## src/rtl/intr_flag_ctrl_pkg.sv

```systemverilog
// Shared definitions for the interrupt/return sequencer: state encoding,
// memory address-select codes and the condition-code flag width.
package intr_flag_ctrl_pkg;

  typedef enum logic [3:0] {
    IDLE  = 4'd0,
    DRAIN = 4'd1,
    SAVE  = 4'd2,
    PUSH  = 4'd3,
    VEC   = 4'd4,
    JUMP  = 4'd5,
    POP   = 4'd6,
    POPRD = 4'd7,
    RET   = 4'd8
  } state_t;

  localparam logic [1:0] SEL_NORM = 2'b00;
  localparam logic [1:0] SEL_SP   = 2'b01;
  localparam logic [1:0] SEL_VEC  = 2'b10;

  // Z, N, C, V held in the downstream condition-code register
  localparam int FLAG_W = 4;

endpackage

```

## src/rtl/intr_flag_ctrl_edge.sv

```systemverilog
// intr_edge_sync: optional 2-flop synchronizer, rising-edge detect and the
// pending latch. Define INTR_SYNC_EN to insert the synchronizer (+2 cycles).
module intr_edge_sync
  import intr_flag_ctrl_pkg::*;
(
  input  logic CLK,
  input  logic RST,
  input  logic intr,
  input  logic clr,
  output logic pending
);

  logic intr_s;
  logic intr_q;
  logic rise;

`ifdef INTR_SYNC_EN
  logic [1:0] sync;

  // two-stage synchronizer for an INTR driven from another clock domain
  always_ff @(posedge CLK or negedge RST) begin
    if (!RST) sync <= '0;
    else      sync <= {sync[0], intr};
  end

  assign intr_s = sync[1];
`else
  assign intr_s = intr;
`endif

  assign rise = intr_s & ~intr_q;

  // edge register plus pending latch; clear wins, so an edge coinciding with
  // entry to DRAIN is absorbed into the service being started
  always_ff @(posedge CLK or negedge RST) begin
    if (!RST) begin
      intr_q  <= 1'b0;
      pending <= 1'b0;
    end else begin
      intr_q <= intr_s;
      if (clr)       pending <= 1'b0;
      else if (rise) pending <= 1'b1;
    end
  end

endmodule

```

## src/rtl/intr_flag_ctrl.sv

```systemverilog
// intr_flag_ctrl: single-level interrupt entry / RTI sequencer for the 8-bit
// core. Drains the pipe, saves flags, pushes the return PC, fetches the
// vector and redirects fetch; RTI pops the PC and restores flags.
// Optional build macro: INTR_SYNC_EN (synchronize INTR, +2 cycles entry).
module intr_flag_ctrl
  import intr_flag_ctrl_pkg::*;
#(
  parameter int          DRAIN_CYCLES = 3,
  parameter logic [7:0]  VECTOR_ADDR  = 8'h00
) (
  input  logic       CLK,
  input  logic       RST,
  input  logic       INTR,
  input  logic       RTI,
  input  logic [7:0] PC_NEXT,
  input  logic [7:0] MEM_RDATA,
  output logic       STALL,
  output logic       FLUSH,
  output logic       F_SAVE,
  output logic       F_RESTORE,
  output logic       MEM_RD,
  output logic       MEM_WR,
  output logic [1:0] MEM_ADDR_SEL,
  output logic [7:0] MEM_WDATA,
  output logic       SP_DEC,
  output logic       SP_INC,
  output logic       PC_LOAD,
  output logic [7:0] PC_LOAD_VAL,
  output logic       INT_ACK,
  output logic       IN_SERVICE
);

  // VECTOR_ADDR is decoded by the memory address mux from SEL_VEC
  if (DRAIN_CYCLES < 1 || DRAIN_CYCLES > 7 || $bits(VECTOR_ADDR) != 8) begin : g_bad_param
    $error("intr_flag_ctrl: DRAIN_CYCLES must be 1..7");
  end

  localparam logic [2:0] DRAIN_LOAD = 3'(DRAIN_CYCLES - 1);

  state_t     state, nxt;
  logic [2:0] cnt;
  logic [7:0] ret_pc;
  logic       in_service;
  logic       pending;
  logic       clr;

  intr_edge_sync u_edge (
    .CLK     (CLK),
    .RST     (RST),
    .intr    (INTR),
    .clr     (clr),
    .pending (pending)
  );

  // state register plus drain counter, return PC and service flag
  always_ff @(posedge CLK or negedge RST) begin
    if (!RST) begin
      state      <= IDLE;
      cnt        <= '0;
      ret_pc     <= '0;
      in_service <= 1'b0;
    end else begin
      state <= nxt;
      if (clr) begin
        cnt    <= DRAIN_LOAD;
        ret_pc <= PC_NEXT;
      end else if (state == DRAIN && cnt != 3'd0) begin
        cnt <= cnt - 3'd1;
      end
      if (state == JUMP)     in_service <= 1'b1;
      else if (state == RET) in_service <= 1'b0;
    end
  end

  // next-state and Moore output decode; RTI outranks a pending interrupt
  always_comb begin
    nxt          = state;
    clr          = 1'b0;
    STALL        = 1'b0;
    FLUSH        = 1'b0;
    F_SAVE       = 1'b0;
    F_RESTORE    = 1'b0;
    MEM_RD       = 1'b0;
    MEM_WR       = 1'b0;
    MEM_ADDR_SEL = SEL_NORM;
    MEM_WDATA    = '0;
    SP_DEC       = 1'b0;
    SP_INC       = 1'b0;
    PC_LOAD      = 1'b0;
    INT_ACK      = 1'b0;
    unique case (state)
      IDLE: begin
        if (RTI && in_service) begin
          nxt = POP;
        end else if (pending && !in_service) begin
          nxt = DRAIN;
          clr = 1'b1;
        end
      end
      DRAIN: begin
        STALL = 1'b1;
        if (cnt == 3'd0) nxt = SAVE;
      end
      SAVE: begin
        STALL  = 1'b1;
        F_SAVE = 1'b1;
        nxt    = PUSH;
      end
      PUSH: begin
        STALL        = 1'b1;
        MEM_WR       = 1'b1;
        MEM_ADDR_SEL = SEL_SP;
        MEM_WDATA    = ret_pc;
        SP_DEC       = 1'b1;
        nxt          = VEC;
      end
      VEC: begin
        STALL        = 1'b1;
        MEM_RD       = 1'b1;
        MEM_ADDR_SEL = SEL_VEC;
        nxt          = JUMP;
      end
      JUMP: begin
        PC_LOAD = 1'b1;
        FLUSH   = 1'b1;
        INT_ACK = 1'b1;
        nxt     = IDLE;
      end
      POP: begin
        STALL  = 1'b1;
        SP_INC = 1'b1;
        nxt    = POPRD;
      end
      POPRD: begin
        STALL        = 1'b1;
        MEM_RD       = 1'b1;
        MEM_ADDR_SEL = SEL_SP;
        nxt          = RET;
      end
      RET: begin
        PC_LOAD   = 1'b1;
        FLUSH     = 1'b1;
        F_RESTORE = 1'b1;
        nxt       = IDLE;
      end
      default: nxt = IDLE;
    endcase
  end

  // redirect target comes straight from the memory read port
  assign PC_LOAD_VAL = PC_LOAD ? MEM_RDATA : 8'h00;
  assign IN_SERVICE  = in_service;

endmodule
```

## config.mk

```make
export PLATFORM = asap7
export DESIGN_NAME = intr_flag_ctrl
export DESIGN_NICKNAME = d
export VERILOG_FILES = /design/src/rtl/intr_flag_ctrl_pkg.sv /design/src/rtl/intr_flag_ctrl_edge.sv /design/src/rtl/intr_flag_ctrl.sv
export SDC_FILE = /design/constraint.sdc
export NUM_CORES = 1
export LEC_CHECK = 0
export BUFFER_PORTS_ARGS = -buffer_cell BUFx2_ASAP7_75t_R
export CAP_MARGIN = 10
export CORE_AREA = 3 3 8.8 9
export CORNER = TC
export CTS_BUF_LIST = BUFx8_ASAP7_75t_R
export DETAILED_ROUTE_END_ITERATION = 8
export DIE_AREA = 0 0 11.8 12
export HOLD_SLACK_MARGIN = 3.0
export MAX_ROUTING_LAYER = M5
export PLACE_DENSITY = 0.89
export SLEW_MARGIN = 30
export SYNTH_ARGS = -nofsm -noshare
export SYNTH_HDL_FRONTEND = slang
export SYNTH_SLANG_ARGS = --single-unit
```

## constraint.sdc

```tcl
# times in ps, capacitances in fF
create_clock -name CLK -period 604 [get_ports CLK]
set_clock_uncertainty 5 [all_clocks]
set_input_delay 60.4 -clock CLK [delete_from_list [all_inputs] [get_ports CLK]]
set_output_delay 60.4 -clock CLK [all_outputs]
set_load 2 [all_outputs]
```

* Word level (Yosys, flattened, before mapping)
Index checks and enable logic that the tools add are counted.
** Storage, ports and cells
- Input bits :: 20
- Output and inout bits :: 29
- Logic and storage cells :: 58
- Register bits after elaboration :: 18
** Cells by class
- Add/subtract/negate cells :: 1
- Reduce and logical (&&, ||, !) cells :: 15
- Equal/unequal tests :: 10
- Multiplexer cells :: 24
- Bitwise logic cells :: 2
** Operators with widths (number)
- 4-bit case mux with 7 select lines :: 1
- 4-bit by 3-bit == test with 1-bit output (second input constant) :: 4
- 8-bit 2-to-1 mux :: 2
- 1-bit 2-to-1 mux :: 15
- 4-bit 2-to-1 mux :: 3
- 4-bit by 2-bit == test with 1-bit output (second input constant) :: 2
- 3-bit 2-to-1 mux :: 2
- 2-bit nonzero test :: 3
- 2-bit OR reduction :: 3
- 6-bit OR reduction :: 1
- 4-bit by 1-bit == test with 1-bit output (second input constant) :: 1
- 4-bit == test (second input constant) :: 1
- 4-bit logical NOT :: 1
- 2-bit case mux with 2 select lines :: 1
- 1-bit logical AND :: 3
- 3-bit logical NOT :: 1
- 3-bit inequality test (second input constant) :: 1
- 3-bit nonzero test :: 1
- 3-bit by 1-bit subtractor with 3-bit output (second input constant) :: 1
- 2-bit by 1-bit inequality test with 1-bit output (second input constant) :: 1
- 2-bit AND reduction :: 1
- 1-bit bitwise AND :: 1
- 1-bit logical NOT :: 1
- 1-bit inverter :: 1

* Logic depth before layout (Yosys ltp)
Gate-level depths: netlist (run 1).
- Depth in word-level cells :: 6
- Gate-level depth with buffers :: 6
- Gate-level depth less buffers :: 4

* Hierarchy
From an unflattened synthesis (run 1), not the netlist that was laid out.
** Unflattened totals
- Cell total of the unflattened synthesis :: 120
- Area, all modules :: 16.067 um2
** Modules (own cells, without submodules)
- intr_flag_ctrl :: times used 1, area an instance 15.017 um2, cells each 114, sequential area each 6.065 um2
- intr_edge_sync :: times used 1, area an instance 1.050 um2, cells each 6, sequential area each 0.758 um2

* Worst setup path after synthesis (run 1)
OpenSTA, ideal clock, no wires.
- Kind :: reg2out
- Start :: register state[0]
- End :: output port SP_DEC
- Stages on the path, launching flop included :: 6
- Required time :: 538.6 ps
- Slack :: 315.3 ps
- Buffers on the path :: 1
- Data arrival time :: 223.3 ps
- Cells stage by stage :: DFFASRHQNx1 > INVx1 > AND2x2 > NAND2x1 > INVx1 > BUFx2
** Between the ends
- Cells in the longest elaborated chain, start to end :: 2
** Ends and longest elaborated chain
- start, declared :: line intr_flag_ctrl.sv:40 : state_t state, nxt;
- start signal, assigned :: line intr_flag_ctrl.sv:63 : state <= nxt;
- 4-bit by 2-bit == test with 1-bit output
- 1-bit 2-to-1 mux
- end, declared :: line intr_flag_ctrl.sv:25 : output logic SP_DEC,
Every way passes these cells.

* Final worst setup path (run 1)
- Start :: register state[0]
- End :: output port MEM_WDATA[3]
** Between the ends
- Cells in the longest elaborated chain, start to end :: 2
** Ends and longest elaborated chain
- 4-bit by 2-bit == test with 1-bit output :: line intr_flag_ctrl.sv:91 : unique case (state)
- 8-bit 2-to-1 mux :: line intr_flag_ctrl.sv:91
- end, declared :: line intr_flag_ctrl.sv:24 : output logic [7:0] MEM_WDATA,
Every way passes these cells.

==> results of run 1 <==
==> power groups by stage <==
stage | logic (mW) | registers, mW | clock network [mW]
after floorplan | 0.105 | 0.0666 | 0
after global placement | 0.115 | 0.0755 | 0
after detailed placement | 0.117 | 0.0761 | 0
after CTS | 0.118 | 0.0756 | 0.0340
after global routing | 0.122 | 0.0767 | 0.0351
final | 0.116 | 0.0754 | 0.0337
==> sequential cells by signal (all words and copies together), names as in the netlist <==
signal,cells
cnt,3
u_edge.pending,1
IN_SERVICE,1
u_edge.intr_q,1
state,4
ret_pc,8
==> per-stage QoR <==
stage               power (mW)  cell area, sq um  hold WS, ps  util [%]  setup WS, ps
global placement         0.191              20.5         54.9      63.3           265
detailed placement       0.193              20.5         55.6      63.3           259
global route             0.234              21.2         15.5      65.5           198
floorplan                0.172              16.8         34.2         -           315
finish                   0.225              21.2         15.3      65.5           210
CTS                      0.227              21.2         14.9      65.5           210
==> layer usage <==
| layer | share of wire (%) | wire [um] | up-vias | GRT usage, % |
|---|---|---|---|---|
| M3 | 55 | 238 | 86 | 8.35 |
| M5 | 13 | 54 | 0 | 2.42 |
| M6 | 0 | 0 | 0 | - |
| M2 | 24 | 105 | 634 | 5.58 |
| M4 | 7.7 | 33 | 47 | 1.39 |
| M7 | 0 | 0 | - | - |
| M1 | - | - | 479 | - |
==> final timing paths <==
| kind | to | cells after the start |
|---|---|---|
| setup reg to reg | ret_pc[2] | 4 |
| min in group asynchronous | ret_pc[0] | 1 |
| hold reg to reg | cnt[2] | 1 |
| setup / recovery | MEM_WDATA[3] | 5 |
| max in group asynchronous | state[0] | 1 |
| hold / removal | u_edge.intr_q | 1 |
==> worst reg2reg max path: cells and delay by family (launching register included) <==
kind            cells  stage delay, ps
flops               1              90
compound gates      1              30
simple gates        3             140
==> layout make-up <==
type,instances,area [sq um]
clock buffer,4,0.700
fill,168,11.2
inverter,10,0.437
multi-input combinational,78,7.77
sequential,18,6.82
tap,42,1.22
tie,18,0.787
timing repair buffer,48,3.50
==> cells by family after synthesis <==
| logic type | share of synthesized area, % |
|---|---|
| xor gates and xnor gates | 1.99 |
| buffers and inverters | 9.06 |
| DFF | 42.4 |
| AOI/OAI and AO/OA | 13.8 |
| and+or+nand+nor | 32.5 |
| other | 0.272 |
==> cells in the final DEF (no fill, tap or decap), drive strengths merged, types with 2 or more instances in the layout <==
cell type / count
NAND2: 3
AO21: 10
OA21: 5
AND4: 3
AND3: 12
AOI211: 2
NOR2: 19
AND2: 14
OR4: 2
DFFASRHQN: 18
OR3: 2
BUF: 52
TIEHI: 18
INV: 10
==> metrics.cfg, run 1 <==
[clock_network]
path_clk_slew_ps=14
cts_tree=built
clockBufferDepth=2
post_cts_resized=0
htreeDepth=1
cts_hold_buf=0
cts-root-buf=BUFx8
cts_buffers=3
clk_latency_ps=44
postCtsSetupRepairBufs=0
clock-sinks=18

[cells_and_area]
area_growth_pct=32.0
drive_gt1_share_pct=46.6
fin_nets=197
n_antenna_cell=0
stdcell_count=218

[synthesis]
synth.distinct_cells=25
synthTopCellsByCount=NOR2x1 (19), DFFASRHQNx1 (18), AND2x2 (13)
synth_async_sr_flop_share_pct=100
syn_area_per_cell_sq_um=0.139
yosysSeqAreaShare_pct=42.4
yosysTopAreaCell=DFFASRHQNx1
yosys_warnings=1
synthFlopType=DFFASRHQNx1
synth.most_common_cell=NOR2x1
synth.area.top_cells=DFFASRHQNx1 (42%), NOR2x1 (10%), AND2x2 (7.1%)
synth_cells=116
ys_ff_latch=18
synth_area_sq_um=16.1
synth.top_cell.area_share_pct=42.4

[timing]
finalHoldViolations=0
drv_slew=0
max_freq_mhz=2540
finalCritPeriodShare_pct=65.3
maxSlewHeadroom_pct=62.5
period_needed_ps=394
tightest_slew_ps=120
rsz0062_at_grt=no
setup_viol=0
tns_ps=0

[pwr]
power_density_mw_per_mm2=10600
clkPwrFrac_pct=15.0
comb_power_share_pct=51.6
p_sw_share_pct=38.3
pwr-share-seq_pct=33.5
power.leakage_nw=15.7
intPower_mw=0.139
p_sw_mw=0.0863
peakVddDrop_mv=5.21

[routing]
post_drt_via_cell_ratio=5.72
wl_per_cell_um=1.97
drt-initial-drc-count=3
ant_nets=0
wirelength_um=430
drc=0
num_vias=1246
dr.pass1.iters=2

[setup_path]
crit_arrival_ps=329
r2r-start=state[1]
critPathTopFamily=simple AND/OR/NAND/NOR gates
endpoint_kind=primary output
critical_path_buf_inv_count=2
cp.required_ps=539
critPathSlowestCell=DFFASRHQNx1
cpPeakStageDelay_ps=95
critPathLaunch=state[0]
path_cells=INVx1 > AND2x2 > NAND2x1 > NOR2x1 > BUFx2
worstSetupPathType=reg -> out
rrSetupSlack_ps=335
path_max_fanout=12
crit_path_start_kind=register

[min_path]
min_from=INTR
hold_path.class=in -> reg

[floorplanning]
die_y_um=12
fp.dieW_um=11.8
start_util_pct=49.6
num_rows=21
io_pins=49
dieArea_sq_um=142
core_region_area_sq_um=32.5

[grt]
grt_max_degree=21
grt_util_all_layers_pct=4.78
grt_pass1_wl_um=656
grt-ovfl-total=0
first_global_vias=1184

[run_status]
status=complete, no violations

[place]
io_buffers=48
dp_hpwl_um=369
gp_congestion=0.504
dp_cells=214

[job]
maxCapViolations=0

No activity file was read; power rests on OpenSTA's default activity.
==> inputs of run 2 (changes only) <==
--- a/config.mk
+++ b/config.mk
@@ -7,14 +7,14 @@
 export LEC_CHECK = 0
 export BUFFER_PORTS_ARGS = -buffer_cell BUFx2_ASAP7_75t_R
 export CAP_MARGIN = 10
-export CORE_AREA = 3 3 8.8 9
+export CORE_AREA = 3 3 9.1 9.3
 export CORNER = TC
 export CTS_BUF_LIST = BUFx8_ASAP7_75t_R
 export DETAILED_ROUTE_END_ITERATION = 8
-export DIE_AREA = 0 0 11.8 12
+export DIE_AREA = 0 0 12.1 12.3
 export HOLD_SLACK_MARGIN = 3.0
 export MAX_ROUTING_LAYER = M5
-export PLACE_DENSITY = 0.89
+export PLACE_DENSITY = 0.85
 export SLEW_MARGIN = 30
 export SYNTH_ARGS = -nofsm -noshare
 export SYNTH_HDL_FRONTEND = slang
==> constraint.sdc (replaced) <==
# times in ps, capacitances in fF
create_clock -name CLK -period 320 [get_ports CLK]
set_clock_uncertainty 5 [all_clocks]
set_input_delay 32 -clock CLK [delete_from_list [all_inputs] [get_ports CLK]]
set_output_delay 32 -clock CLK [all_outputs]
set_load 2 [all_outputs]
==> run 2 against run 1 <==
Compared with the run above: die area increased by 5.1%; critical path depth unchanged; clock power increased by 52%; flip-flop and latch count unchanged; combinational power rose by 110%; sequential share of layout area down 0.90 points; non-clock buffer count grew 8; largest cell class unchanged; wire length fell by 2.8%; utilization down 4.6 points; power increased by 91%; via count rose by 2.2%; global-route usage is 0.43 points lower.
==> metrics.cfg, run 2 (synthesis results as in run 1) <==
[setup_path]
cpPeakStageDelay_ps=86
critPathTopFamily=flip-flops
critPathSlowestCell=DFFASRHQNx1
path_max_fanout=10
critical_path_buf_inv_count=2
worstSetupPathType=reg -> out
crit_arrival_ps=266
cp.required_ps=283
crit_path_start_kind=register
path_cells=INVx1 > AND3x1 > OA21x2 > AND2x2 > BUFx2
endpoint_kind=primary output

[pwr]
p_sw_share_pct=38.5
clkPwrFrac_pct=11.9
pwr-share-seq_pct=30.7
power_density_mw_per_mm2=19700
intPower_mw=0.264
power.leakage_nw=16.4
comb_power_share_pct=57.4
p_sw_mw=0.166
peakVddDrop_mv=4.71

[cells_and_area]
largest_reg_flops=8
n_antenna_cell=0
fin_nets=205
layout_commonest_cell=BUFx2
regMostFlops=ret_pc
design_area_sq_um=21.9
area_growth_pct=35.8
top_regs=ret_pc x8, state x4, cnt x3
layout_common_cells=BUFx2 (50), NOR2x1 (19), DFFASRHQNx1 (18), TIEHIx1 (18), AND2x2 (13)
drive_gt1_share_pct=49.2

[grt]
grt-ovfl-total=0
grt_max_degree=21
grt_pass1_wl_um=636
grt_util_all_layers_pct=4.34
first_global_vias=1260

[timing]
max_freq_mhz=3300
drv_slew=0
period_needed_ps=303
rsz0062_at_grt=no
maxSlewHeadroom_pct=70.9
finalHoldViolations=0
finalCritPeriodShare_pct=94.7
setup_viol=0
tns_ps=0
tightest_slew_ps=93.2
timing.final.ws_setup_ps=16.8
worst_hold_slack_ps=4.79

[place]
dp_hpwl_um=363
dpl_cell_area_sq_um=20.9
gp_congestion=0.561
dp_worst_setup_slack_ps=51.7
io_buffers=48

[min_path]
hold_path.class=in -> reg

[clock_network]
cts_tree=built
clockBufferDepth=2
htreeDepth=1
path_clk_slew_ps=13
clk_latency_ps=43
cts_buffers=3
clock-sinks=18
cts-root-buf=BUFx8

[routing]
wirelength_um=418
post_drt_via_cell_ratio=5.61
num_vias=1274
drc=0
dr.pass1.iters=4
wl_per_cell_um=1.84
ant_nets=0
drt-initial-drc-count=15

[floorplanning]
num_rows=22
die_y_um=12.3
io_pins=49
dieArea_sq_um=149
fp.dieW_um=12.1
core_region_area_sq_um=35.9
start_util_pct=44.8

[run_status]
status=complete, no violations

[job]
maxCapViolations=0

-- run 2: cell count changes in the layout (fill, tap and decap cells not counted) --
cell and change:
BUFx3 +6, NAND2x1 -1, BUFx8 -1, NAND2x2 +1, BUFx2 +2
-- run 2: timing repair --
item	in CTS	in global routing
gates resized for setup	0	1
hold buffers	2	0
hold endpoints to repair	19	0
setup buffers	0	3
endpoints found under the setup margin	0	18
-- run 2: final timing paths --
path                               start             end  slack [ps]  cells past startpoint
worst max-delay path            state[3]  PC_LOAD_VAL[3]          17                      5
worst min-delay path                INTR   u_edge.intr_q           5                      2
worst max register to register  state[2]       ret_pc[3]          51                      5
worst min register to register    cnt[2]          cnt[2]          55                      1
max in group asynchronous            RST        state[1]         284                      2
min in group asynchronous            RST       ret_pc[6]           5                      2
-- run 2: final cells by class --
cell class              count  area [sq um]
fillers                   192          14.1
well taps                  44          1.28
flip-flops and latches     18          6.82
multi-input cells          78          7.83
tie cells                  18         0.787
inverters                  10         0.437
clock buffers               3         0.525
repair buffers             56          4.17
-- run 2: stage by stage --
step                utilization [%]  std cells  total power, mW
floorplan                         -        133            0.324
global placement               58.1        219            0.367
detailed placement             58.1        219            0.371
CTS                            59.9        224            0.423
global route                   60.8        227            0.447
finish                         60.8        227            0.430
-- run 2: power by group through the flow --
stage,Combinational (mW),Sequential [mW],Clock [mW]
final,0.247,0.132,0.0512
after global routing,0.259,0.134,0.0539
after CTS,0.238,0.133,0.0520
after detailed placement,0.237,0.134,0
after global placement,0.234,0.133,0
after floorplan,0.198,0.126,0
-- run 2: metal layers --
metal	up-vias	share of wire, %	wire length (um)	global-route usage [%]
M1	494	-	-	-
M2	647	26	107	4.81
M3	88	55	228	8.01
M4	45	5.5	23	0.476
M5	0	14	59	2.87
M6	0	0	0	-
M7	-	0	0	-
